### config.mk
export PLATFORM = asap7
export DESIGN_NAME = mem_port_arbiter
export DESIGN_NICKNAME = d
export VERILOG_FILES = /design/src/rtl/mem_port_arbiter.sv
export SDC_FILE = /design/constraint.sdc
export NUM_CORES = 1
export LEC_CHECK = 0
export BUFFER_PORTS_ARGS = -buffer_cell BUFx3_ASAP7_75t_R
export CAP_MARGIN = 20
export CORE_UTILIZATION = 31
export CORNER = BC
export DETAILED_ROUTE_END_ITERATION = 7
export HOLD_SLACK_MARGIN = 3.0
export PLACE_DENSITY = 0.84
export RECOVER_POWER = 100
export SYNTH_ARGS = -nofsm -noshare
export SYNTH_HDL_FRONTEND = slang
export SYNTH_SLANG_ARGS = --single-unit
### constraint.sdc
# times in ps, capacitances in fF
create_clock -name clk -period 210 [get_ports clk]
set_input_delay 10.5 -clock clk [delete_from_list [all_inputs] [get_ports clk]]
set_output_delay 10.5 -clock clk [all_outputs]
set_load 2 [all_outputs]
### src/rtl/mem_port_arbiter.sv
// Two-requester arbiter (instruction fetch + data) in front of one synchronous SRAM port.
// Data has priority. A starved fetch is forced through once it has waited STARVE_LIMIT cycles.
module mem_port_arbiter #(
    parameter int ADDR_W       = 32,
    parameter int STARVE_LIMIT = 4
) (
    input  logic              clk,
    input  logic              rst,

    input  logic              if_req,
    input  logic [ADDR_W-1:0] if_addr,
    output logic              if_gnt,
    output logic              if_rvalid,
    output logic [31:0]       if_rdata,

    input  logic              d_req,
    input  logic [ADDR_W-1:0] d_addr,
    input  logic [3:0]        d_wmask,
    input  logic [31:0]       d_wdata,
    output logic              d_gnt,
    output logic              d_rvalid,
    output logic [31:0]       d_rdata,
    output logic              d_err,

    output logic              mem_en,
    output logic [ADDR_W-3:0] mem_addr,
    output logic [3:0]        mem_wmask,
    output logic [31:0]       mem_wdata,
    input  logic [31:0]       mem_rdata
);

    localparam int CNT_W = (STARVE_LIMIT < 1) ? 1 : $clog2(STARVE_LIMIT + 1);
    localparam logic [CNT_W-1:0] STARVE_MAX = CNT_W'(STARVE_LIMIT);

    typedef enum logic [1:0] {
        OWN_NONE,
        OWN_IF,
        OWN_D,
        OWN_DERR
    } owner_t;

    owner_t           owner_q, owner_d;
    logic             d_wr_q, d_wr_d;
    logic [CNT_W-1:0] starve_q, starve_d;
    logic             fetch_force;
    logic             d_mis;

    // Fetch is word-aligned by contract; its low address bits carry no information.
    logic unused_if_low;
    assign unused_if_low = ^if_addr[1:0];

    always_ff @(posedge clk or posedge rst) begin
        if (rst) begin
            owner_q  <= OWN_NONE;
            d_wr_q   <= 1'b0;
            starve_q <= '0;
        end else begin
            owner_q  <= owner_d;
            d_wr_q   <= d_wr_d;
            starve_q <= starve_d;
        end
    end

    always_comb begin
        if_gnt      = 1'b0;
        d_gnt       = 1'b0;
        mem_en      = 1'b0;
        mem_addr    = '0;
        mem_wmask   = '0;
        mem_wdata   = '0;
        owner_d     = OWN_NONE;
        d_wr_d      = 1'b0;
        d_mis       = (d_addr[1:0] != 2'b00);
        fetch_force = if_req && (starve_q == STARVE_MAX);

        if (!rst) begin
            if (d_req && !fetch_force) begin
                d_gnt     = 1'b1;
                mem_addr  = d_addr[ADDR_W-1:2];
                mem_wdata = d_wdata;
                if (d_mis) begin
                    // Misaligned: acknowledged and errored, never reaches memory.
                    owner_d = OWN_DERR;
                end else begin
                    mem_en    = 1'b1;
                    mem_wmask = d_wmask;
                    owner_d   = OWN_D;
                    d_wr_d    = |d_wmask;
                end
            end else if (if_req) begin
                if_gnt   = 1'b1;
                mem_en   = 1'b1;
                mem_addr = if_addr[ADDR_W-1:2];
                owner_d  = OWN_IF;
            end
        end

        if (if_req && !if_gnt)
            starve_d = (starve_q == STARVE_MAX) ? starve_q : starve_q + 1'b1;
        else
            starve_d = '0;
    end

    // Response side: exactly one rvalid for the cycle after each grant.
    always_comb begin
        if_rvalid = (owner_q == OWN_IF);
        d_rvalid  = (owner_q == OWN_D) || (owner_q == OWN_DERR);
        d_err     = (owner_q == OWN_DERR);
        if_rdata  = if_rvalid ? mem_rdata : 32'h0;
        d_rdata   = ((owner_q == OWN_D) && !d_wr_q) ? mem_rdata : 32'h0;
    end

endmodule

### asap7_excerpts/config.mk
# Some lines of asap7/config.mk
# A value set with ?= is a default, which the design's own settings replace.
export DONT_USE_CELLS          = *x1p*_ASAP7* *xp*_ASAP7*
export DONT_USE_CELLS          += SDF* ICG*
export MIN_ROUTING_LAYER       ?= M2
export MIN_CLK_ROUTING_LAYER   ?= M4
export MAX_ROUTING_LAYER       ?= M7
### asap7_excerpts/tech.lef
# Some lines of asap7/lef/asap7_tech_1x_201209.lef
LAYER M2
  TYPE ROUTING ;
  DIRECTION HORIZONTAL ;
  WIDTH 0.018 ;
  PITCH 0.045 0.036 ;
END M2
LAYER M3
  TYPE ROUTING ;
  DIRECTION VERTICAL ;
  PITCH 0.036 ;
  WIDTH 0.018 ;
END M3
LAYER M4
  TYPE ROUTING ;
  DIRECTION HORIZONTAL ;
  PITCH 0.048 ;
  WIDTH 0.024 ;
END M4
LAYER M5
  TYPE ROUTING ;
  DIRECTION VERTICAL ;
  PITCH 0.048 ;
  WIDTH 0.024 ;
END M5
LAYER M6
  TYPE ROUTING ;
  DIRECTION HORIZONTAL ;
  PITCH 0.064 ;
  WIDTH 0.032 ;
END M6
LAYER M7
  TYPE ROUTING ;
  DIRECTION VERTICAL ;
  PITCH 0.064 ;
  WIDTH 0.032 ;
  TYPE ROUTING ;
  DIRECTION VERTICAL ;
END M7
# Some lines of asap7/lef/asap7sc7p5t_28_R_1x_220121a.lef
SITE asap7sc7p5t
  CLASS CORE ;
  SIZE 0.054 BY 0.270 ;
END asap7sc7p5t
### asap7_excerpts/setRC.tcl
# Some lines of asap7/setRC.tcl
# Resistance in kohm and capacitance in fF, per um of wire. Final timing uses extracted values instead.
set_layer_rc -layer M2 -resistance 4.62311E-02 -capacitance 1.84542E-01
set_layer_rc -layer M3 -resistance 3.63251E-02 -capacitance 1.53955E-01
set_layer_rc -layer M4 -resistance 2.03083E-02 -capacitance 1.89434E-01
set_layer_rc -layer M5 -resistance 1.93005E-02 -capacitance 1.71593E-01
set_layer_rc -layer M6 -resistance 1.18619E-02 -capacitance 1.76146E-01
set_layer_rc -layer M7 -resistance 1.25311E-02 -capacitance 1.47030E-01
set_wire_rc -signal -resistance 3.23151E-02 -capacitance 1.73323E-01
set_wire_rc -clock -resistance 5.13971E-02 -capacitance 1.44549E-01
### asap7_excerpts/cells.lib
/* Excerpt of the cell library that the flow read, with its values unchanged. Cells: for some kinds
   of gate, the type with the most total area after synthesis of run 1. It also covers part of the
   worst setup path after layout of run 1. Some of that path's arcs have their delay table, with
   only the index points near the path's slews and loads. Where several tables fit an arc's edges,
   the slowest sets its delay; tables that set no delay on this path are left out. Units and nominal
   conditions, the same in each file, are given once. Other cells, attributes and tables are
   omitted. */
/* asap7/lib/NLDM/asap7sc7p5t_AO_RVT_FF_nldm_211120.lib.gz */
library (asap7sc7p5t_AO_RVT_FF_nldm_211120) {
  delay_model : table_lookup;
  capacitive_load_unit (1,ff);
  leakage_power_unit : "1pW";
  time_unit : "1ps";
  voltage_unit : "1V";
  nom_temperature : 0;
  nom_voltage : 0.77;
  operating_conditions (PVT_0P77V_0C) {
    process : 1;
    temperature : 0;
    voltage : 0.77;
  }
  lu_table_template (delay_template_7x7_x1) {
    variable_1 : input_net_transition;
    variable_2 : total_output_net_capacitance;
  }
  cell (AO33x2_ASAP7_75t_R) {
    area : 0.1458;
    leakage_power () {
      value : 117.61;
    }
    pin (Y) {
      direction : output;
      function : "(A1 * A2 * A3) + (B1 * B2 * B3)";
      timing () {
        related_pin : "B2";
        timing_sense : positive_unate;
        timing_type : combinational;
        when : "(A1 * A2 * !A3 * B1 * B3)";
        cell_fall (delay_template_7x7_x1) {
          index_1 ("20, 40, 80");
          index_2 ("1.44, 2.88");
          values ( \
            "32.5737, 35.5674", \
            "39.0085, 42.001", \
            "49.5316, 52.6866" \
          );
        }
      }
    }
    pin (A1) {
      direction : input;
      capacitance : 0.545852;
      rise_capacitance : 0.540959;
      fall_capacitance : 0.545852;
    }
    pin (A2) {
      direction : input;
      capacitance : 0.48147;
      rise_capacitance : 0.48147;
      fall_capacitance : 0.478782;
    }
    pin (A3) {
      direction : input;
      capacitance : 0.514887;
      rise_capacitance : 0.514887;
      fall_capacitance : 0.511435;
    }
    pin (B1) {
      direction : input;
      capacitance : 0.579361;
      rise_capacitance : 0.578952;
      fall_capacitance : 0.579361;
    }
    pin (B2) {
      direction : input;
      capacitance : 0.521092;
      rise_capacitance : 0.521092;
      fall_capacitance : 0.514242;
    }
    pin (B3) {
      direction : input;
      capacitance : 0.542474;
      rise_capacitance : 0.542474;
      fall_capacitance : 0.534776;
    }
  }
}
/* asap7/lib/NLDM/asap7sc7p5t_INVBUF_RVT_FF_nldm_220122.lib.gz */
library (asap7sc7p5t_INVBUF_RVT_FF_nldm_211120) {
  lu_table_template (delay_template_7x7_x1) {
    variable_1 : input_net_transition;
    variable_2 : total_output_net_capacitance;
  }
  cell (BUFx10_ASAP7_75t_R) {
    area : 0.20412;
    pin (Y) {
      direction : output;
      function : "A";
      timing () {
        related_pin : "A";
        timing_sense : positive_unate;
        timing_type : combinational;
        cell_fall (delay_template_7x7_x1) {
          index_1 ("10, 20");
          index_2 ("11.52, 23.04, 46.08");
          values ( \
            "19.6198, 23.202, 29.4263", \
            "23.0289, 26.5795, 32.8028" \
          );
        }
      }
    }
    pin (A) {
      direction : input;
      capacitance : 1.3354;
      rise_capacitance : 1.33381;
      fall_capacitance : 1.3354;
    }
  }
  cell (BUFx2_ASAP7_75t_R) {
    area : 0.0729;
    leakage_power () {
      value : 86.9786;
    }
    pin (Y) {
      direction : output;
      function : "A";
    }
    pin (A) {
      direction : input;
      capacitance : 0.577042;
      rise_capacitance : 0.577042;
      fall_capacitance : 0.576706;
    }
  }
  cell (BUFx3_ASAP7_75t_R) {
    area : 0.08748;
    pin (Y) {
      direction : output;
      function : "A";
      timing () {
        related_pin : "A";
        timing_sense : positive_unate;
        timing_type : combinational;
        cell_fall (delay_template_7x7_x1) {
          index_1 ("5, 10");
          index_2 ("1.44, 2.88");
          values ( \
            "12.1753, 13.7857", \
            "13.7892, 15.4008" \
          );
        }
      }
    }
    pin (A) {
      direction : input;
      capacitance : 0.693513;
      rise_capacitance : 0.693366;
      fall_capacitance : 0.693513;
    }
  }
  cell (INVx1_ASAP7_75t_R) {
    area : 0.04374;
    leakage_power () {
      value : 32.6162;
    }
    pin (Y) {
      direction : output;
      function : "!A";
      timing () {
        related_pin : "A";
        timing_sense : negative_unate;
        timing_type : combinational;
        cell_fall (delay_template_7x7_x1) {
          index_1 ("10, 20, 40");
          index_2 ("0.72, 1.44, 2.88");
          values ( \
            "5.91043, 7.93671, 11.3697", \
            "7.4414, 10.1602, 14.3589", \
            "9.35102, 13.0167, 18.6943" \
          );
        }
      }
    }
    pin (A) {
      direction : input;
      capacitance : 0.683716;
      rise_capacitance : 0.683678;
      fall_capacitance : 0.683716;
    }
  }
}
/* asap7/lib/NLDM/asap7sc7p5t_SIMPLE_RVT_FF_nldm_211120.lib.gz */
library (asap7sc7p5t_SIMPLE_RVT_FF_nldm_250407) {
  lu_table_template (delay_template_7x7) {
    variable_1 : input_net_transition;
    variable_2 : total_output_net_capacitance;
  }
  cell (AND3x1_ASAP7_75t_R) {
    area : 0.08748;
    cell_leakage_power : 64.4823;
    leakage_power () {
      value : 64.4823;
    }
    pin (Y) {
      direction : output;
      function : "(A * B * C)";
    }
    pin (A) {
      direction : input;
      capacitance : 0.653322;
      rise_capacitance : 0.652422;
      fall_capacitance : 0.653322;
    }
    pin (B) {
      direction : input;
      capacitance : 0.612447;
      rise_capacitance : 0.612447;
      fall_capacitance : 0.601276;
    }
    pin (C) {
      direction : input;
      capacitance : 0.645417;
      rise_capacitance : 0.645417;
      fall_capacitance : 0.633478;
    }
  }
  cell (OR4x2_ASAP7_75t_R) {
    area : 0.11664;
    pin (Y) {
      direction : output;
      function : "(A) + (B) + (C) + (D)";
      timing () {
        related_pin : "A";
        timing_sense : positive_unate;
        timing_type : combinational;
        cell_fall (delay_template_7x7) {
          index_1 ("5, 10, 20, 40");
          index_2 ("2.88, 5.76");
          values ( \
            "31.1941, 36.4404", \
            "32.2239, 37.4677", \
            "34.8224, 40.0703", \
            "40.4556, 45.665" \
          );
        }
      }
    }
    pin (A) {
      direction : input;
      capacitance : 0.656953;
      rise_capacitance : 0.656953;
      fall_capacitance : 0.655805;
    }
    pin (B) {
      direction : input;
      capacitance : 0.61397;
      rise_capacitance : 0.602273;
      fall_capacitance : 0.61397;
    }
    pin (C) {
      direction : input;
      capacitance : 0.611683;
      rise_capacitance : 0.599487;
      fall_capacitance : 0.611683;
    }
    pin (D) {
      direction : input;
      capacitance : 0.629715;
      rise_capacitance : 0.616013;
      fall_capacitance : 0.629715;
    }
  }
}
/* asap7/lib/NLDM/asap7sc7p5t_SEQ_RVT_FF_nldm_220123.lib */
library (asap7sc7p5t_SEQ_RVT_FF_nldm_220123) {
  lu_table_template (delay_template_7x7) {
    variable_1 : input_net_transition;
    variable_2 : total_output_net_capacitance;
  }
  cell (DFFASRHQNx1_ASAP7_75t_R) {
    area : 0.37908;
    leakage_power () {
      value : 190.671;
    }
    pin (QN) {
      direction : output;
      function : "IQN";
      timing () {
        related_pin : "CLK";
        timing_sense : non_unate;
        timing_type : rising_edge;
        cell_rise (delay_template_7x7) {
          index_1 ("5, 10");
          index_2 ("1.44, 2.88");
          values ( \
            "40.4758, 46.3054", \
            "42.001, 47.8334" \
          );
        }
      }
    }
    pin (CLK) {
      direction : input;
      capacitance : 0.503152;
      rise_capacitance : 0.503152;
      fall_capacitance : 0.502958;
    }
    pin (D) {
      direction : input;
      capacitance : 0.623429;
      rise_capacitance : 0.623429;
      fall_capacitance : 0.620511;
    }
    pin (RESETN) {
      direction : input;
      capacitance : 0.802909;
      rise_capacitance : 0.802909;
      fall_capacitance : 0.800303;
    }
    pin (SETN) {
      direction : input;
      capacitance : 1.16446;
      rise_capacitance : 1.16211;
      fall_capacitance : 1.16446;
    }
    ff (IQN,IQNN) {
      clear : "!SETN";
      clocked_on : "CLK";
      next_state : "!D";
      preset : "!RESETN";
    }
  }
}
-- After elaboration in Yosys (flattened, before gate mapping)
Index checks and enable logic that the tools add are counted.
- register bits: 6
- output and inout bits: 136
- memories: 0
- word-level logic and storage cells: 46
- input bits: 136
- bits in writable memories: 0
- ROM bits: 0
- bits in latches: 0
- shift operators: 0
- add/sub/neg operators: 1
- divide/modulo/power cells: 0
- reduce and logical (&&, ||, !) cells: 10
- order comparisons: 0
- multiplexer cells: 27
- $mul: 0
- bitwise logic cells: 0
- equal/unequal tests: 5
- operators by type and width (cell ; number):
    32-bit 2-to-1 mux ; 4
    30-bit 2-to-1 mux ; 3
    1-bit 2-to-1 mux ; 13
    4-bit 2-to-1 mux ; 3
    3-bit 2-to-1 mux ; 2
    2-bit == test, second input constant ; 2
    1-bit logical AND ; 4
    2-bit 2-to-1 mux ; 2
    4-bit OR reduction ; 1
    3-bit by 1-bit adder with 3-bit output, second input constant ; 1
    3-bit == test, second input constant ; 1
    1-bit logical NOT ; 3
    2-bit by 1-bit == test with 1-bit output, second input constant ; 1
    2-bit != test, second input constant ; 1
    2-bit nonzero test ; 1
    1-bit logical OR ; 1

-- Longest topological paths before layout
Gate-level depths: netlist of run 1.
- word-level depth: 9
- depth in mapped cells: 5
- mapped depth without buffers: 3

-- Least setup slack after synthesis of run 1
Ideal clock, no wire load.
- path type: register -> output
- start: reg starve_q[0]
- end: out mem_addr[0]
- setup slack: 48.6 ps
- stages on the path, launching flop included: 5
- required time: 199.5 ps
- path buffers: 1
- arrival time: 150.9 ps
- cells stage by stage: DFFASRHQNx1 -> INVx1 -> OR4x2 -> BUFx6f -> AO33x2
- word-level cells in the longest chain between the ends: 6
- RTL lines (element ; RTL line ; source):
    start: declaration ; 44 ; logic [CNT_W-1:0] starve_q, starve_d;
    start signal: assignment ; 60 ; starve_q <= starve_d;
    3-bit == test ; 74 ; fetch_force = if_req && (starve_q == STARVE_MAX);
    1-bit logical AND ; 74 ;
    1-bit logical NOT ; 77 ; if (d_req && !fetch_force) begin
    1-bit logical AND ; 77 ;
    30-bit 2-to-1 mux ; 77 ;
    30-bit 2-to-1 mux ; 76 ; if (!rst) begin
    end: declaration ; 26 ; output logic [ADDR_W-3:0] mem_addr,
No other way between the ends.

-- Worst setup path in the final report of run 1
- start: reg starve_q[1]
- end: out mem_addr[27]
The elaborated chain is that of the path after synthesis.

-- Cells and area after synthesis of run 1, for the excerpt's cell types
- instances and area (library cell ; number ; area (um^2)):
    AND3x1 ; 65 ; 5.686
    AO33x2 ; 30 ; 4.374
    DFFASRHQNx1 ; 6 ; 2.274
    BUFx2 ; 22 ; 1.604
    BUFx3 ; 5 ; 0.437
    INVx1 ; 8 ; 0.350
    OR4x2 ; 1 ; 0.117
    other types (16) ; 60 ; 5.963
    all cells ; 197 ; 20.806

-- Worst setup path after layout of run 1, arc by arc
With extracted wires. A load is pins plus wire; the timer also models wire resistance, so a delay can differ from the table's value at that load.
- path type: register -> output
- clock arrival at the launching flip-flop: 25.9 ps
- arc by arc (library cell ; arc ; transitions ; input wire delay (ps) ; input slew (ps) ; fanout ; load capacitance (fF) ; cell delay (ps)):
    DFFASRHQNx1 ; CLK to QN ; rise to rise ; 0.0 ; 8.8 ; 2 ; 1.62 ; 42.3
    INVx1 ; A to Y ; rise to fall ; 0.1 ; 19.5 ; 3 ; 2.27 ; 12.4
    OR4x2 ; A to Y ; fall to fall ; 0.2 ; 16.0 ; 3 ; 3.11 ; 34.1
    BUFx10 ; A to Y ; fall to fall ; 0.3 ; 16.9 ; 41 ; 29.06 ; 23.7
    AO33x2 ; B2 to Y ; fall to fall ; 7.5 ; 32.8 ; 1 ; 0.75 ; 35.2
    BUFx3 ; A to Y ; fall to fall ; 0.1 ; 9.8 ; 1 ; 2.23 ; 14.5
- arrival time: 196.5 ps
- required time: 199.5 ps
- setup slack: 3.0 ps

==> key figures, run 1 <==
Route
  • Routed Antenna Nets: 0
  • Via Count: 3436
  • Pre-Repair DR Iteration Count: 4
  • DRC Markers: 0
  • DR iter-0 viols: 160
  • Vias/cell: about 6.6
  • Routed wire length: about 1100 um
  • Detailed-route wire length per cell: 2.164 um

Clock network
  • CTS Buf Count: 3
  • Clock insertion delay at the later pin of the skew report: between 20 and 30 ps
  • Clock Tree Buf Depth: 2
  • Clk pin slew, worst setup/hold paths: between 8 and 9 ps
  • # clock sinks: 6
  • CTS tree: built
  • Htree depth: 1
  • Root Buffer: BUFx2

Yosys
  • Synth async-reset ratio: 100.0%
  • Syn Std Cell Area: around 21 um2
  • Area share of the largest cell type after synthesis: 27.33%
  • Mean Syn Cell Area: 0.1056 um2
  • Yosys reg bits: 6
  • Synth warnings: 1
  • Seq/Total Area, Yosys: around 11%
  • Post-Syn Instances: about 200
  • Top cells by count, synth: 65 x AND3x1, 37 x AND2x2, 30 x AO33x2, 22 x BUFx2, 8 x INVx1
  • Synth unique cells: 23
  • Area leader, netlist: AND3x1
  • Primary FF master, synth: DFFASRHQNx1
  • Most common cell in the netlist: AND3x1
  • Synth top area cells: AND3x1 27%, AO33x2 21%, AND2x2 16%, DFFASRHQNx1 11%, BUFx2 7.7%

Placement
  • Dpl hpwl: 941 um
  • Port bufs: around 270
  • Gpl congestion: just under 0.6

Flow run
  • Max cap viols: 0

Floorplan
  • Rows: 30
  • Core area: around 66 um2
  • Starting Density: between 30% and 40%
  • Chip height: 10.19 um
  • Die area: 103.9 um2
  • Num ports: between 200 and 300
  • Die width: 10.19 um

Pwr
  • Psw: 0.1246 mW
  • IR Drop Worst-Case VDD: 1.695 mV
  • Sequential power share: 10.1%
  • PwrDens: about 7500 nW/um2
  • Leakage power: 30.66 nW
  • Clock power frac: 10.0%
  • Pwr Total: about 0.33 mW
  • Internal: just over 0.2 mW
  • Logic gate share of total power: between 70% and 80%
  • Switch share: 37.73%

GRT
  • Gr usage total: roughly 12%
  • Vias in the first global route: around 3.3k
  • First-pass GRT wire length: 1607 um
  • Largest net degree at the start of global routing: between 40 and 50
  • GRT overflow: 0

Setup path
  • Setup crit start kind: flip-flop
  • Data required time at the worst endpoint: ~200 ps
  • Crit-path max cell delay: approximately 42 ps
  • Critical Path AT: ~200 ps
  • CP max FO: roughly 40
  • CP top delay family: buffers and inverters
  • Buf/Inv on CP: 3
  • Crit path capture type: output pin
  • Critical-path top delay cell: DFFASRHQNx1
  • Cell-by-cell trace of the critical path: INVx1 -> OR4x2 -> BUFx10 -> AO33x2 -> BUFx3
  • Crit path kind: reg -> out

STA
  • Final hold violations: 0
  • Worst-margin pin slew: a little over 90 ps
  • Slew Limit Headroom: 71.21%
  • Slew Viols, Final: 0
  • Clock skew: approximately 1.1 ps
  • Tmin final: 207.0 ps
  • Fin crit share: between 90% and 100%
  • Max Freq: 4830 MHz
  • RSZ-0062 raised after global routing: no
  • TNS Setup: 0 ps
  • Final setup vio count: 0

Final layout
  • Final Util: about two thirds
  • Fillers: roughly 460
  • Synthesis-to-finish area growth: 111.7%
  • # diodes: 0
  • Final nets: ~600
  • Share of cells above drive strength 1: slightly below 80%

Hold path
  • Hold Crit Class: in -> reg

Status
  • Status: completed
-- timing repair --
| item | CTS | global route |
|---|---|---|
| gates cloned | 0 | 1 |
| hold buffers | 3 | 0 |
| endpoints found under the hold margin | 7 | 0 |
| pin swaps | 0 | 1 |
| setup buffers | 2 | 0 |
| setup endpoints to repair | 24 | 23 |
| gates resized for setup | 0 | 1 |
-- path summary, 6_finish.rpt --
path                                 to  cells past startpoint  slack (ps)   startpoint
max                        mem_addr[27]                      5           3  starve_q[1]
min                              d_wr_q                      3          13    d_addr[1]
max reg2reg                  owner_q[0]                      4          59  starve_q[1]
min reg2reg                 starve_q[0]                      1          54  starve_q[2]
max in group asynchronous    owner_q[1]                      4         176          rst
min in group asynchronous   starve_q[0]                      4          21          rst
-- metrics by stage --
stage / hold slack, ps / setup WS (ps) / cells / cell area [um2]
2_1_floorplan: 8.307 / 48.59 / 202 / 21.02
3_3_place_gp: 20.54 / 24.01 / 510 / 44.79
3_5_place_dp: 20.65 / 21.70 / 510 / 44.79
4_1_cts: 12.92 / 5.928 / 518 / 45.40
5_1_grt: 14.04 / 1.323 / 519 / 44.05
6_report: 13.48 / 2.981 / 519 / 44.05
-- power groups by stage --
stage,registers (mW),logic [mW],clock network (mW)
after floorplan,0.0347,0.120,0
after global placement,0.0350,0.271,0
after detailed placement,0.0352,0.273,0
after CTS,0.0334,0.278,0.0333
after global routing,0.0336,0.273,0.0350
final,0.0334,0.264,0.0331
-- kinds of logic after synthesis --
kind of cell / share of synthesized area (%)
XOR/XNOR: 0.7708
other: 0.2102
AND/OR/NAND/NOR: 47.65
AO/OA/AOI/OAI: 26.56
flip-flops: 10.93
buffers and inverters: 13.88
-- state kept, by name (all words and copies together) (netlist names) --
register	flops
starve_q	3
owner_q	2
d_wr_q	1
-- layout by cell type (no fill, tap or decap), types with 2 or more instances in the layout --
cell           n
AND2x2        37
AND3x1        65
AND4x1         5
AO31x2         2
AO32x1         2
AO33x2        30
BUFx2        118
BUFx3        165
BUFx6f         2
DFFASRHQNx1    6
INVx1          9
NOR2x1         2
TIEHIx1        6
-- cell type report --
type	instances	area [um2]	area share, %
repair buffers	283	23.31	52.93
multi-input cells	152	15.83	35.95
flip-flops and latches	6	2.274	5.164
well taps	60	1.750	3.972
inverters	9	0.3937	0.8937
tie cells	6	0.2624	0.5958
clock buffers	3	0.2187	0.4965
-- per-layer routing --
metal | track usage, % | up-vias | routed length (um)
M1 | - | 1289 | -
M3 | 22.66 | 373 | 471
M7 | 0 | - | 0
M4 | 9.395 | 186 | 198
M2 | 19.01 | 1588 | 274
M5 | 10.29 | 0 | 178
M6 | 0 | 0 | 0
-- worst min-delay path, stage by stage --
cell and delay (ps):
BUFx3 9, NOR2x1 14, AND4x1 17
Note: power is estimated with default switching activity, not from simulation.
==> run 2: changes to the inputs <==
Settings changed: CELL_PAD_IN_SITES_DETAIL_PLACEMENT from default to 0, CELL_PAD_IN_SITES_GLOBAL_PLACEMENT from default to 1, CORE_UTILIZATION 31 to 18, PLACE_DENSITY 0.84 to default, PLACE_DENSITY_LB_ADDON from default to 0.1.
==> run 2 against run 1 <==
Critical path depth did not move. Maximum frequency fell by 1.0%. First-iteration DRC count fell by 64%. Sequential share of layout area fell by 0.16 points. Sequential power barely moved. Clock skew fell by 0.19 ps. Core utilization fell by 26 points. Setup slack got worse by 2.2 ps. Routed wire length fell by 0.36%. Power rose by 6.4%. Critical endpoint is now mem_addr[28]. Largest cell class unchanged.
==> key figures, run 2 (synthesized netlist as in run 1, its figures left out) <==
Status
  • Status: completed

Pwr
  • IR Drop Worst-Case VDD: 1.919 mV (+13%)
  • PwrDens: 7730 nW/um2 (+3.1%)
  • Pwr Total: 0.3513 mW (+6.4%)
  • Leakage power: 32.41 nW (+5.7%)

Setup path
  • Data required time at the worst endpoint: 200 ps (about the same)
  • Reg2reg path depth: 4 (unchanged)
  • CP max FO: 23 (-44%)
  • Buf/Inv on CP: 3 (unchanged)
  • CP top delay family: buffers and inverters
  • Setup crit start kind: flip-flop
  • Critical-path top delay cell: DFFASRHQNx1
  • Crit-path max cell delay: 42 ps (about the same)
  • Critical Path AT: 199 ps (+2 ps)
  • Cell-by-cell trace of the critical path: INVx1 -> OR4x2 -> BUFx6f -> AO33x2 -> BUFx3
  • Crit path kind: reg -> out
  • Crit path capture type: output pin
  • CP Depth: 5 (unchanged)

Route
  • Routed wire length: 1119 um (-0.36%)
  • Pre-Repair DR Iteration Count: 4 (unchanged)
  • M4 wire len: 195 um (-1.5%)
  • M3 wire length: 441 um (-6.4%)
  • Via Count: 3308 (-3.7%)
  • Routed Antenna Nets: 0 (unchanged)
  • DR iter-0 viols: 58 (-64%)
  • Vias/cell: 6.172 (-6.8%)
  • Detailed-route wire length per cell: 2.088 um (-3.5%)
  • DRC Markers: 0 (unchanged)
  • M2 WL: 346 um (+26%)

Final layout
  • Biggest regs: starve_q x3, owner_q x2, d_wr_q x1
  • Area of the multi-input gates: 15.83 um2 (unchanged)
  • Final cell count without fillers: 536 (+3.3%)
  • Share of cells above drive strength 1: 78.38% (+0.17 points)
  • Register area: 2.274 um2 (unchanged)
  • Final Util: 40.37% (-26 points)
  • Synthesis-to-finish area growth: 118.4%
  • Final nets: 596 (-0.17%)
  • Largest register FFs: 3 (unchanged)
  • # diodes: 0 (unchanged)
  • Biggest register: starve_q
  • Fillers: 645 (+41%)
  • Most frequent cells in the layout: 204 x BUFx3, 72 x BUFx2, 65 x AND3x1
  • Most common cell after layout, fill and taps aside: BUFx3

Floorplan
  • Rows: 39 (+30%)
  • Num ports: 272 (unchanged)
  • Die area: 162.6 um2 (+57%)
  • Die width: 12.75 um (+25%)
  • Core area: 112.6 um2 (+70%)
  • Chip height: 12.75 um (+25%)
  • Starting Density: 18.48% (-13 points)

Clock network
  • Root Buffer: BUFx4
  • Clock insertion delay at the later pin of the skew report: 34 ps (+8 ps)
  • # clock sinks: 6 (unchanged)
  • Clock Tree Buf Depth: 2 (unchanged)
  • CTS tree: built
  • CTS Buf Count: 3 (unchanged)
  • Clk pin slew, worst setup/hold paths: 8 ps (about the same)
  • Htree depth: 1 (unchanged)

GRT
  • GRT overflow: 0 (unchanged)
  • First-pass GRT wire length: 1662 um (+3.4%)
  • Largest net degree at the start of global routing: 48 (+14%)
  • Gr usage total: 7.791% (-4.5 points)
  • Vias in the first global route: 3308 (+0.58%)

STA
  • Fin crit share: 99.62% (+1.0 points)
  • Final setup vio count: 0 (unchanged)
  • Final worst setup slack: 0.7926 ps (-2.189 ps)
  • Worst-margin pin slew: 99.40 ps (+7.259 ps)
  • Tmin final: 209.2 ps (+2.189 ps)
  • Slew Viols, Final: 0 (unchanged)
  • Slew Limit Headroom: 68.94% (-2.3 points)
  • Max Freq: 4780 MHz (-1.0%)
  • Hold slack: 5.826 ps (-7.657 ps)
  • Final hold violations: 0 (unchanged)
  • Clock skew: 0.8622 ps (-0.1889 ps)
  • RSZ-0062 raised after global routing: yes

Flow run
  • Max cap viols: 0 (unchanged)

Hold path
  • Hold Crit Class: in -> reg
  • Hold Path Stages: 4 (+1)

Placement
  • Placed cells: 527 (+3.3%)
  • Gpl congestion: 0.5618 (-4.6%)
  • DP Worst Slack: 21.62 ps (-0.08300 ps)
  • Dpl hpwl: 912.5 um (-3.0%)
  • Port bufs: 269 (unchanged)
==> run 2: cell count changes in the layout (fill, tap and decap cells not counted), sizes merged <==
cell | before | now
BUF | 286 | 285
==> run 2: power by group <==
part           internal (mW)  switching [mW]  total (mW)
Combinational          0.161           0.109       0.269
Clock                 0.0339          0.0148      0.0486
Sequential            0.0317         0.00175      0.0334
==> run 2: final timing paths <==
| check | start | endpoint | slack, ps |
|---|---|---|---|
| worst max-delay path | starve_q[0] | mem_addr[28] | 0.8 |
| worst min-delay path | if_req | starve_q[1] | 6 |
| worst max register to register | starve_q[0] | owner_q[0] | 63 |
| worst min register to register | starve_q[2] | starve_q[0] | 53 |
| max in group asynchronous | rst | d_wr_q | 191 |
| min in group asynchronous | rst | starve_q[0] | 8 |
==> run 2: worst min-delay path, stage by stage <==
cell and delay [ps]:
BUFx2 11, BUFx3 12, INVx1 9, AOI211x1 8
==> run 2: metrics by stage <==
stage | instance area [um2] | setup TNS, ps
floorplan | 21.02 | 0
global placement | 45.17 | 0
detailed placement | 45.17 | 0
CTS | 46.19 | 0
global route | 45.45 | -108.1
finish | 45.45 | 0
==> run 2: area by class of cell <==
cell class / instances / share of cell area [%]
sequential: 6 / 5.005
tap: 78 / 5.005
multi-input combinational: 152 / 34.84
clock buffer: 3 / 0.6737
inverter: 9 / 0.8983
timing repair buffer: 282 / 53.00
tie: 6 / 0.5775
==> run 2: timing repair <==
action,4_1_cts,5_1_grt
pin swaps,0,1
gates resized for setup,4,4
cloned,1,1
hold buffers,3,0
setup buffers,1,0
setup endpoints to repair,32,30
hold endpoints to repair,8,0
==> run 2: per-layer routing <==
layer  up-vias  track usage [%]  share of wire, %
M1        1287                -                 -
M2        1525            14.32                31
M3         344            13.40                39
M4         150            6.121                17
M5           2            5.192                12
M6           0                0                 0
M7           -                0                 0
==> run 3: changes to the inputs <==
--- a/config.mk
+++ b/config.mk
@@ -10,5 +10,5 @@
 export CELL_PAD_IN_SITES_DETAIL_PLACEMENT = 0
 export CELL_PAD_IN_SITES_GLOBAL_PLACEMENT = 1
-export CORE_UTILIZATION = 18
+export CORE_UTILIZATION = 19
 export CORNER = BC
 export DETAILED_ROUTE_END_ITERATION = 7
==> constraint.sdc (replaced) <==
# times in ps, capacitances in fF
create_clock -name clk -period 260 [get_ports clk]
set_input_delay 26 -clock clk [delete_from_list [all_inputs] [get_ports clk]]
set_output_delay 26 -clock clk [all_outputs]
set_load 2 [all_outputs]
==> run 3 against run 2 <==
Sequential power fell by 16%. Sequential share of layout area rose by 0.18 points. Routed wire length fell by 4.6%. Clock power fell by 44%. Clock-buffer cell count did not move. Setup slack improved by 13 ps. Final cell count fell by 1.3%. Via count fell by 1.4%. Global-route usage fell by 0.062 points. Cell area fell by 3.5%. Combinational power fell by 23%. Hold slack improved by 10 ps.
==> key figures, run 3 (synthesized netlist as in run 1, its figures left out) <==
Final layout
  • # diodes: 0 (unchanged)
  • Final nets: 591 (-0.84%)
  • Most frequent cells in the layout: 164 x BUFx3, 114 x BUFx2, 65 x AND3x1
  • Share of cells above drive strength 1: 77.92% (-0.46 points)
  • Most common cell after layout, fill and taps aside: BUFx3
  • Final cell count without fillers: 529 (-1.3%)
  • Biggest regs: starve_q x3, owner_q x2, d_wr_q x1
  • Largest register FFs: 3 (unchanged)
  • Biggest register: starve_q
  • Synthesis-to-finish area growth: 110.7%

Pwr
  • IR Drop Worst-Case VDD: 1.221 mV (-36%)
  • Leakage power: 30.16 nW (-6.9%)
  • Pwr Total: 0.2623 mW (-25%)
  • PwrDens: 5983 nW/um2 (-23%)

Floorplan
  • Rows: 38 (-2.6%)
  • Num ports: 272 (unchanged)
  • Core area: 106.9 um2 (-5.0%)
  • Die width: 12.46 um (-2.3%)
  • Chip height: 12.46 um (-2.3%)
  • Die area: 155.4 um2 (-4.5%)
  • Starting Density: 19.46% (+0.98 points)

Placement
  • DP Worst Slack: 46.21 ps (+24.60 ps)
  • Dpl hpwl: 885.7 um (-2.9%)
  • Gpl congestion: 0.5649 (+0.55%)
  • Port bufs: 269 (unchanged)
  • Placed cells: 525 (-0.38%)

Setup path
  • Setup crit start kind: flip-flop
  • Critical Path AT: 220 ps (+22 ps)
  • Critical-path top delay cell: DFFASRHQNx1
  • Crit path kind: reg -> out
  • Crit path capture type: output pin
  • Crit-path max cell delay: 53 ps (+11 ps)
  • Data required time at the worst endpoint: 234 ps (+35 ps)
  • Cell-by-cell trace of the critical path: INVx1 -> OR4x2 -> BUFx6f -> AO33x2 -> BUFx3
  • Worst setup path startpoint: starve_q[0]
  • Reg2reg start: starve_q[0]
  • CP max FO: 27 (+17%)

Route
  • Routed wire length: 1067 um (-4.6%)
  • Pre-Repair DR Iteration Count: 2 (-2)
  • DRC Markers: 0 (unchanged)
  • Detailed-route wire length per cell: 2.017 um (-3.4%)
  • Via Count: 3262 (-1.4%)
  • DR iter-0 viols: 76 (+31%)
  • Routed Antenna Nets: 0 (unchanged)
  • Vias/cell: 6.166 (about the same)

STA
  • RSZ-0062 raised after global routing: no
  • Final worst setup slack: 13.55 ps (+12.76 ps)
  • Clock skew: 1.217 ps (+0.3543 ps)
  • Worst-margin pin slew: 93.72 ps (-5.681 ps)
  • Final setup vio count: 0 (unchanged)
  • Slew Limit Headroom: 70.71% (+1.8 points)
  • Final hold violations: 0 (unchanged)
  • TNS Setup: 0 ps (unchanged)
  • Max Freq: 4058 MHz
  • Tmin final: about 250 ps
  • Fin crit share: 94.79%
  • Slew Viols, Final: 0 (unchanged)

Clock network
  • Htree depth: 1 (unchanged)
  • Clk pin slew, worst setup/hold paths: 9 ps (about the same)
  • # clock sinks: 6 (unchanged)
  • Clock Tree Buf Depth: 2 (unchanged)
  • Clock insertion delay at the later pin of the skew report: 26 ps (-7 ps)
  • Post-CTS resize count: 0 (-4)
  • CTS tree: built
  • Root Buffer: BUFx2
  • CTS Buf Count: 3 (unchanged)

Hold path
  • Hold Crit Start: if_req
  • Hold Crit Class: in -> reg

GRT
  • GRT overflow: 0 (unchanged)
  • Largest net degree at the start of global routing: 36 (-25%)
  • Vias in the first global route: 3254 (-1.6%)
  • First-pass GRT wire length: 1565 um (-5.8%)
  • Gr usage total: 7.728% (-0.062 points)

Status
  • Status: completed

Flow run
  • Max cap viols: 0 (unchanged)
run 3: area by class of cell:
| class | count | area (um2) |
|---|---|---|
| fillers | 652 | 63.09 |
| repair buffers | 278 | 22.88 |
| multi-input cells | 151 | 15.60 |
| flip-flops and latches | 6 | 2.274 |
| well taps | 76 | 2.216 |
| inverters | 9 | 0.3937 |
| tie cells | 6 | 0.2624 |
| clock buffers | 3 | 0.2187 |
run 3: final timing paths:
kind	to	slack (ps)	cells past startpoint
worst max-delay path	mem_addr[18]	14	5
worst min-delay path	starve_q[1]	16	3
worst max register to register	owner_q[0]	85	4
worst min register to register	starve_q[0]	55	1
max in group asynchronous	owner_q[1]	223	3
min in group asynchronous	starve_q[0]	24	3
run 3: what timing repair did:
item / in CTS / in global routing
hold buffers: 1 / 0
setup buffers: 0 / 0
endpoints found under the hold margin: 2 / 0
run 3: per-layer routing:
layer / vias up / routed length (um) / GRT usage (%) / share of wire (%)
M5: 2 / 154 / 5.901 / 14
M1: 1274 / - / - / -
M6: 0 / 0 / 0 / 0
M7: - / 0 / 0 / 0
M2: 1529 / 317 / 14.28 / 30
M4: 143 / 196 / 5.838 / 18
M3: 314 / 399 / 12.83 / 37
run 3: where the power goes:
part	switching [mW]	internal, mW
clock network	0.0118	0.0153
registers	0.00245	0.0256
logic	0.0842	0.123
total	0.0984	0.164
run 3: stage by stage:
stage / util, % / hold WS (ps) / cell area [um2]
2_1_floorplan: - / 23.81 / 21.02
3_3_place_gp: 42.24 / 35.60 / 45.17
3_5_place_dp: 42.24 / 35.95 / 45.17
4_1_cts: 42.51 / 15.25 / 45.46
5_1_grt: 41.00 / 15.68 / 43.84
6_report: 41.00 / 16.03 / 43.84
run 3: critical path: cells and delay by family (launching register included):
family	cells	cell delay, ps
AO/OA/AOI/OAI	1	34
buffers and inverters	3	53
flip-flops	1	53
AND/OR/NAND/NOR	1	47
